File: src/rtl/onewire_txn_sequencer.sv
// 1-Wire master transaction sequencer: reset pulse, presence handshake, command byte write, rd_len byte reads.
// Optional feature macro: ONEWIRE_CRC8_EN adds a Dallas CRC8 check over all received bits (crc_ok).
module onewire_txn_sequencer #(
  parameter int CLKS_PER_US = 1,
  parameter int T_RSTL      = 480,
  parameter int T_SLOT      = 70,
  parameter int T_LOW1      = 6,
  parameter int T_LOW0      = 60,
  parameter int T_RDS       = 15,
  parameter int T_PRES_TO   = 500,
  parameter int RDCNT_W     = 4
) (
  input  logic               clk,
  input  logic               rst_n,
  input  logic               i_start,
  input  logic [7:0]         i_cmd_byte,
  input  logic [RDCNT_W-1:0] i_rd_len,
  output logic               o_busy,
  output logic               o_done,
  output logic               o_no_presence,
  output logic [7:0]         o_rd_data,
  output logic               o_rd_valid,
  output logic               o_bus_low,
  input  logic               i_bus_in,
  output logic               o_en_wait_presence,
  input  logic               i_done_wait_presence,
  input  logic               i_found_presence,
  output logic               o_crc_ok
);

  localparam int US_MAX_A = (T_RSTL > T_PRES_TO) ? T_RSTL : T_PRES_TO;
  localparam int US_MAX   = (US_MAX_A > T_SLOT) ? US_MAX_A : T_SLOT;
  localparam int US_W     = $clog2(US_MAX + 1);
  localparam int PRE_W    = (CLKS_PER_US > 1) ? $clog2(CLKS_PER_US) : 1;

  localparam logic [PRE_W-1:0] PRE_LAST  = PRE_W'(CLKS_PER_US - 1);
  localparam logic [US_W-1:0]  RSTL_LAST = US_W'(T_RSTL - 1);
  localparam logic [US_W-1:0]  SLOT_LAST = US_W'(T_SLOT - 1);
  localparam logic [US_W-1:0]  LOW1_LAST = US_W'(T_LOW1 - 1);
  localparam logic [US_W-1:0]  LOW0_LAST = US_W'(T_LOW0 - 1);
  localparam logic [US_W-1:0]  PRES_LAST = US_W'(T_PRES_TO - 1);
  localparam logic [US_W-1:0]  RDS_AT    = US_W'(T_RDS);

  typedef enum logic [2:0] {
    S_IDLE,
    S_RST_LOW,
    S_PRES,
    S_WR_SLOT,
    S_RD_SLOT,
    S_FIN
  } state_t;

  state_t             r_state;
  logic [PRE_W-1:0]   r_pre;
  logic [US_W-1:0]    r_us;
  logic [2:0]         r_bitCnt;
  logic [RDCNT_W-1:0] r_byteCnt;
  logic [RDCNT_W-1:0] r_rdLen;
  logic [7:0]         r_cmd;
  logic [7:0]         r_shift;
  logic [7:0]         r_rdData;
  logic               r_busy;
  logic               r_done;
  logic               r_noPres;
  logic               r_rdValid;
  logic               r_busLow;
  logic               r_enWait;

  logic            w_tick;
  logic [US_W-1:0] w_lowLast;
  logic            w_slotEnd;
  logic            w_lastByte;
  logic            w_sample;

  assign w_tick     = (r_pre == PRE_LAST);
  assign w_lowLast  = r_cmd[0] ? LOW1_LAST : LOW0_LAST;
  assign w_slotEnd  = w_tick && (r_us == SLOT_LAST);
  assign w_lastByte = (r_byteCnt == (r_rdLen - RDCNT_W'(1)));
  assign w_sample   = (r_state == S_RD_SLOT) && w_tick && (r_us == RDS_AT);

  // Phases begin with prescaler and us counter at zero so every duration is exact.
  always_ff @(posedge clk or negedge rst_n) begin
    if (!rst_n) begin
      r_state   <= S_IDLE;
      r_pre     <= '0;
      r_us      <= '0;
      r_bitCnt  <= '0;
      r_byteCnt <= '0;
      r_rdLen   <= '0;
      r_cmd     <= '0;
      r_shift   <= '0;
      r_rdData  <= '0;
      r_busy    <= 1'b0;
      r_done    <= 1'b0;
      r_noPres  <= 1'b0;
      r_rdValid <= 1'b0;
      r_busLow  <= 1'b0;
      r_enWait  <= 1'b0;
    end else begin
      r_done    <= 1'b0;
      r_rdValid <= 1'b0;
      r_pre     <= w_tick ? '0 : r_pre + PRE_W'(1);
      if (w_tick) r_us <= r_us + US_W'(1);

      case (r_state)
        S_IDLE: begin
          r_pre <= '0;
          r_us  <= '0;
          if (i_start) begin
            r_cmd     <= i_cmd_byte;
            r_rdLen   <= i_rd_len;
            r_busy    <= 1'b1;
            r_noPres  <= 1'b0;
            r_busLow  <= 1'b1;
            r_bitCnt  <= '0;
            r_byteCnt <= '0;
            r_state   <= S_RST_LOW;
          end
        end

        S_RST_LOW: begin
          if (w_tick && (r_us == RSTL_LAST)) begin
            r_busLow <= 1'b0;
            r_enWait <= 1'b1;
            r_us     <= '0;
            r_state  <= S_PRES;
          end
        end

        S_PRES: begin
          if (i_done_wait_presence) begin
            r_enWait <= 1'b0;
            r_pre    <= '0;
            r_us     <= '0;
            if (i_found_presence) begin
              r_busLow <= 1'b1;
              r_state  <= S_WR_SLOT;
            end else begin
              r_noPres <= 1'b1;
              r_busy   <= 1'b0;
              r_done   <= 1'b1;
              r_state  <= S_FIN;
            end
          end else if (w_tick && (r_us == PRES_LAST)) begin
            r_enWait <= 1'b0;
            r_noPres <= 1'b1;
            r_busy   <= 1'b0;
            r_done   <= 1'b1;
            r_state  <= S_FIN;
          end
        end

        // Current command bit is always r_cmd[0]; the byte shifts right at each slot end.
        S_WR_SLOT: begin
          if (w_tick && (r_us == w_lowLast)) r_busLow <= 1'b0;
          if (w_slotEnd) begin
            r_us  <= '0;
            r_cmd <= {1'b0, r_cmd[7:1]};
            if (r_bitCnt == 3'd7) begin
              r_bitCnt <= '0;
              if (r_rdLen == '0) begin
                r_busy  <= 1'b0;
                r_done  <= 1'b1;
                r_state <= S_FIN;
              end else begin
                r_busLow <= 1'b1;
                r_state  <= S_RD_SLOT;
              end
            end else begin
              r_bitCnt <= r_bitCnt + 3'd1;
              r_busLow <= 1'b1;
            end
          end
        end

        S_RD_SLOT: begin
          if (w_tick && (r_us == LOW1_LAST)) r_busLow <= 1'b0;
          if (w_sample) r_shift <= {i_bus_in, r_shift[7:1]};
          if (w_slotEnd) begin
            r_us     <= '0;
            r_bitCnt <= r_bitCnt + 3'd1;
            if (r_bitCnt == 3'd7) begin
              r_rdData  <= r_shift;
              r_rdValid <= 1'b1;
              r_byteCnt <= r_byteCnt + RDCNT_W'(1);
              if (w_lastByte) begin
                r_busy  <= 1'b0;
                r_done  <= 1'b1;
                r_state <= S_FIN;
              end else begin
                r_busLow <= 1'b1;
              end
            end else begin
              r_busLow <= 1'b1;
            end
          end
        end

        S_FIN: begin
          r_state <= S_IDLE;
        end

        default: begin
          r_state <= S_IDLE;
        end
      endcase
    end
  end

`ifdef ONEWIRE_CRC8_EN
  logic [7:0] r_crc;
  logic       r_crcOk;
  logic       w_fb;
  logic [7:0] w_crcNext;
  logic       w_startAcc;
  logic       w_rdFinish;

  assign w_fb       = r_crc[0] ^ i_bus_in;
  assign w_crcNext  = {1'b0, r_crc[7:1]} ^ (w_fb ? 8'h8C : 8'h00);
  assign w_startAcc = (r_state == S_IDLE) && i_start;
  assign w_rdFinish = (r_state == S_RD_SLOT) && w_slotEnd && (r_bitCnt == 3'd7) && w_lastByte;

  // Reflected x^8+x^5+x^4+1 fed with the same bit that enters the shift register.
  always_ff @(posedge clk or negedge rst_n) begin
    if (!rst_n) begin
      r_crc   <= '0;
      r_crcOk <= 1'b0;
    end else if (w_startAcc) begin
      r_crc   <= '0;
      r_crcOk <= 1'b0;
    end else begin
      if (w_sample) r_crc <= w_crcNext;
      if (w_rdFinish) r_crcOk <= (r_crc == 8'h00);
    end
  end

  assign o_crc_ok = r_crcOk;
`else
  assign o_crc_ok = 1'b0;
`endif

  assign o_busy             = r_busy;
  assign o_done             = r_done;
  assign o_no_presence      = r_noPres;
  assign o_rd_data          = r_rdData;
  assign o_rd_valid         = r_rdValid;
  assign o_bus_low          = r_busLow;
  assign o_en_wait_presence = r_enWait;

endmodule

File: config.mk
export PLATFORM = ihp-sg13g2
export DESIGN_NAME = onewire_txn_sequencer
export DESIGN_NICKNAME = d
export VERILOG_FILES = /design/src/rtl/onewire_txn_sequencer.sv
export SDC_FILE = /design/constraint.sdc
export NUM_CORES = 1
export LEC_CHECK = 0
export BUFFER_PORTS_ARGS = -buffer_cell sg13g2_buf_4
export CAP_MARGIN = 20
export CORE_MARGIN = 35
export CORE_UTILIZATION = 30
export DETAILED_ROUTE_END_ITERATION = 8
export PLACE_DENSITY = 0.49
export SLEW_MARGIN = 25
export SYNTH_ARGS = -nofsm -noshare
export SYNTH_HDL_FRONTEND = slang
export SYNTH_SLANG_ARGS = --single-unit
File: constraint.sdc
create_clock -name clk -period 1.44 [get_ports clk]
set_input_delay 0.072 -clock clk [delete_from_list [all_inputs] [get_ports clk]]
set_output_delay 0.072 -clock clk [all_outputs]
set_load 0.01 [all_outputs]
After elaboration in Yosys (flattened, before gate mapping)

Index checks and enable logic that the tools add are counted.

Register bits: 54

Bitwise operators: 1
Eq/ne operators: 24
Add/subtract/negate cells: 5
Reduce and logical (&&, ||, !) cells: 28
Muxes and demuxes: 77

Operator list:

| operator            | number |
|---|---|
| $mux 1              | 42 |
| $mux 3              | 14 |
| $mux 9              | 4 |
| $pmux 9 s4          | 1 |
| $eq 9x9->1 const B  | 2 |
| $ne 2x2->1 const B  | 9 |
| $mux 8              | 2 |
| $pmux 8 s2          | 1 |
| $pmux 3 s5          | 1 |
| $mux 4              | 3 |
| $reduce_and 4->1    | 3 |
| $reduce_and 10->1   | 1 |
| $add 9x1->9 const B | 1 |
| $eq 9x3->1 const B  | 1 |
| $eq 9x4->1 const B  | 1 |
| $eq 9x6->1          | 1 |
| $eq 9x7->1 const B  | 1 |
| $pmux 3 s3          | 1 |
| $reduce_and 3->1    | 3 |
| $pmux 4 s2          | 1 |
| $reduce_and 8->1    | 1 |
| $reduce_bool 2->1   | 4 |
| $logic_and 1x1->1   | 7 |
| $eq 3x2->1 const B  | 2 |
| 23 further kinds    | 28 |

Logic depth before layout (Yosys ltp)

Word-level depth: 8
Gate-level depth with buffers: 8
Mapped depth without buffers: 6

Least setup slack after synthesis

OpenSTA, ideal clock, no wires.

Kind: flip-flop to flip-flop
Start point: reg r_us[1]
End point: reg r_state[0]
Data required time: 1302 ps
Setup slack: 198 ps
Stages on the path, launching flop included: 7
Clock period less this slack: 1242 ps
Data arrival time: 1104 ps
Cell sequence: dfrbpq_1 > and4_2 > nand4_1 > nand2b_2 > nand4_1 > a21o_1 > a221oi_1

Longest elaborated chain between the ends: 4
Elaborated cells on any way between the ends: 11
Classes of those cells: 7 x eq/ne; 4 x reduce/logical

Ends and longest elaborated chain:

| what                                                             | line         | text |
|---|---|---|
| start: declaration                                               | 55           | `logic [US_W-1:0] r_us;` |
| start signal: assignment                                         | 103          | `if (w_tick) r_us <= r_us + US_W'(1);` |
| $eq 9x9->1, or another cell as far along                         | 144          | `end else if (w_tick && (r_us == PRES_LAST)) begin` |
| $logic_and 1x1->1 (on tied branches)                             | 144, 122, 77 |  |
| $ne 3x3->1 (no source line) / $ne 2x2->1 (equally long branches) | -            |  |
| $reduce_and 8->1 (no source line) (*)                            | -            |  |
| end signal: assignment                                           | 142          | `r_state <= S_FIN;` |
| end signal: assignment                                           | 149          | `r_state <= S_FIN;` |
| end signal: assignment                                           | 164          | `r_state <= S_FIN;` |
| end: declaration                                                 | 53           | `state_t r_state;` |

Mark *: on every way between the ends. The rest lies on a longest branch, timed or not.
A chain may end at the register's enable or synchronous reset.

Worst setup path after layout

Start point: reg r_us[0]
End point: reg r_cmd[1]

Longest elaborated chain between the ends: 4

Ends and longest elaborated chain:

| what                              | line | text |
|---|---|---|
| $eq 9x7->1                        | 77   | `assign w_slotEnd = w_tick && (r_us == SLOT_LAST);` |
| $logic_and 1x1->1                 | 77   |  |
| $ne 2x2->1 (no source line)       | -    |  |
| $reduce_and 3->1 (no source line) | -    |  |
| end signal: assignment            | 110  | `r_cmd <= i_cmd_byte;` |
| end signal: assignment            | 158  | `r_cmd <= {1'b0, r_cmd[7:1]};` |
| end: declaration                  | 59   | `logic [7:0] r_cmd;` |

No other way between the ends.

==> out/metrics.cfg <==
[place]
port_buffers=31
placedInstanceArea_um2=5830
dp_hpwl_mm=8.37
place_congestion=0.487
dp.cells=364

[setup_path]
cpPeakStageDelay_ns=0.25
cpMaxStageDelayCell=dfrbpq_1
critPathRequiredTime_ns=1.54
endpoint_kind=register
start_kind=register
arrival_ns=1.44
cp_top_family=simple AND/OR/NAND/NOR gates
cp_cell_sequence=nor2b_2, nand3_1, buf_1, nor2_2, a21oi_2, buf_2, o21ai_1
path_buf_inv=2
crit_fanout=8
worstSetupPathType=register to register

[floorplan]
io_pins=33
dieArea_um2=40700
die_h_um=202
start_util_pct=30.9
fp.coreArea_um2=16900
tap_cells=0
num_rows=34
die_x_um=202

[synthesis]
ys_ff_latch=53
synth.top_cells.by_count=dfrbpq_1, o21ai_1, nand2_1
synth_area_leader_cell=dfrbpq_1
ys.warnings.count=1
synth-main-ff-cell=dfrbpq_1
synth_cell_types=36
ys_seq_area_share_pct=49.8
synth_cells=308
postSynthAreaPerCell_um2=16.9
synthMostInstantiatedCell=dfrbpq_1
syn-cell-area_um2=5210
synth_top_cells_by_area=dfrbpq_1, mux2_1, o21ai_1, a21oi_1, nand2_1
yosysTopAreaCellShare_pct=49.8
synth_fp_nets=326

[cts]
cts_buffer_depth=2
clock_latency_ns=0.23
cts.root.buffer_cell=buf_4
cts_tree=done
htreeDepth=3
numCtsBuffers=9
clock_sinks=53
path_clk_slew_ns=0.05

[sta]
fin_crit_ns=1.34
rsz0062_at_grt=false
drv_slew=0
clock_skew_ns=0.00793
setup_viol=0
min_period_over_period_pct=93.4
hold_viol_final=0
whs_ns=0.0283
drv_fanout=0
slew_headroom_pct=87.2
clock.fmax_mhz=744
worst_slew_pin_slew_ns=0.321
tns_ns=0

[cells_and_area]
antennaDiodeCount=0
final_nets=394
final_util_pct=35.4
fin_cells=377
fillerInstances=1100
area_growth_syn_to_layout_pct=14.9
seq_area_um2=2600
final_cell_area_um2=5990
multiInputGateArea_um2=2430
final_layout_size_suffix_gt1_share_pct=15.1

[pwr]
clkPwrFrac_pct=12.0
powerDensity_nw_per_um2=762
power_frac_comb_pct=29.6
seqPwrFrac_pct=58.4
swShare_pct=27.8
peakVddDrop_uv=17400
internal_power_uw=3300
power.switching_uw=1270
p_leak_uw=0.706

[drt]
routedWlPerCell_um=27.7
num_vias=2442
drtIter0Drc=128
wl_mm=10.4
drc_errors=0
ant_nets=0
first_pass_iters=4
vias_per_cell=6.48

[global_routing]
grt_pass1_vias=2561
antenna_found_initial=0
grt_max_degree=9
grt_pass1_wl_mm=16.4
grt_usage_pct=3.42
grt-ovfl-total=0

[worst_hold_path]
hp-class=primary input to asynchronous set/reset pin

[run_status]
outcome=finished, final reports clean

[run]
maxCapViolations=0

cell type report:
type,instances,area share (%)
Clock buffer,9,2.18
Clock inverter,3,0.273
Inverter,12,1.18
Multi-Input combinational cell,229,40.5
Sequential cell,53,43.4
Tie cell,1,0.121
Timing Repair Buffer,70,12.4
timing repair:
action,4_1_cts,5_1_grt
setup buffers,0,1
endpoints found under the setup margin,0,7
hold buffers,0,0
gates resized for setup,0,1
flip-flops by register name, indices dropped and copies added (netlist names):
name	count
o_done	1
r_cmd	8
o_busy	1
r_shift	8
r_state	3
r_rdLen	4
r_byteCnt	4
o_no_presence	1
o_en_wait_presence	1
r_bitCnt	3
r_us	9
o_bus_low	1
o_rd_data	8
o_rd_valid	1
cells by family after synthesis:
group                  after synthesis  synth area share [%]
AND/OR/NAND/NOR                    128                  22.9
AO/OA/AOI/OAI                       68                  12.7
flip-flops                          53                  49.8
buffers and inverters               25                  3.69
multiplexers                        23                  8.00
XOR/XNOR                            10                  2.78
other                                1                 0.139
stage by stage:
stage               worst slack (ns)  power, uW
floorplan                      0.198       3570
global placement              0.0792       4030
detailed placement             0.116       4030
CTS                           0.0924       4590
global route                 0.00117       4840
finish                        0.0950       4560
worst register-to-register path, delay by kind of cell, from the launching register on:
family | cells | stage delay [ns]
flip-flops | 1 | 0.25
AND/OR/NAND/NOR | 3 | 0.44
buffers and inverters | 2 | 0.29
AO/OA/AOI/OAI | 2 | 0.23
cells in the final DEF (no fill, tap or decap), types with 13 or more instances in the layout:
master and instances:
nand2_1 24, buf_4 40, buf_1 34, inv_1 14, mux2_1 23, nand3_1 17
and2_1 13, o21ai_1 33, nor2_1 21, dfrbpq_1 53, a21oi_1 22
layer usage:
layer / up-vias / wire length, um / GRT usage [%]
Metal1: 1270 / - / -
Metal2: 1122 / 5530 / 8.20
Metal3: 50 / 4660 / 5.72
Metal4: 0 / 246 / 0
Metal5: - / 0 / 0
power groups by stage:
stage | registers, uW | logic, uW | clock network [uW]
2_1_floorplan | 2640 | 931 | 0
3_3_place_gp | 2700 | 1340 | 0
3_5_place_dp | 2700 | 1340 | 0
4_1_cts | 2670 | 1340 | 579
5_1_grt | 2700 | 1510 | 633
6_report | 2670 | 1350 | 548
path summary, 6_finish.rpt:
path | start | endpoint | slack, ns | cells after the start
worst max-delay path | r_us[0] | r_cmd[1] | 0.1 | 7
worst min-delay path | rst_n | r_bitCnt[1] | 0.03 | 1
worst max register to register | r_us[0] | r_cmd[1] | 0.1 | 7
worst min register to register | r_cmd[3] | r_cmd[3] | 0.29 | 2
max in group asynchronous | rst_n | r_rdLen[1] | 0.93 | 3
min in group clk | i_cmd_byte[7] | r_cmd[7] | 0.03 | 3
(Power assumes the default switching activity.)
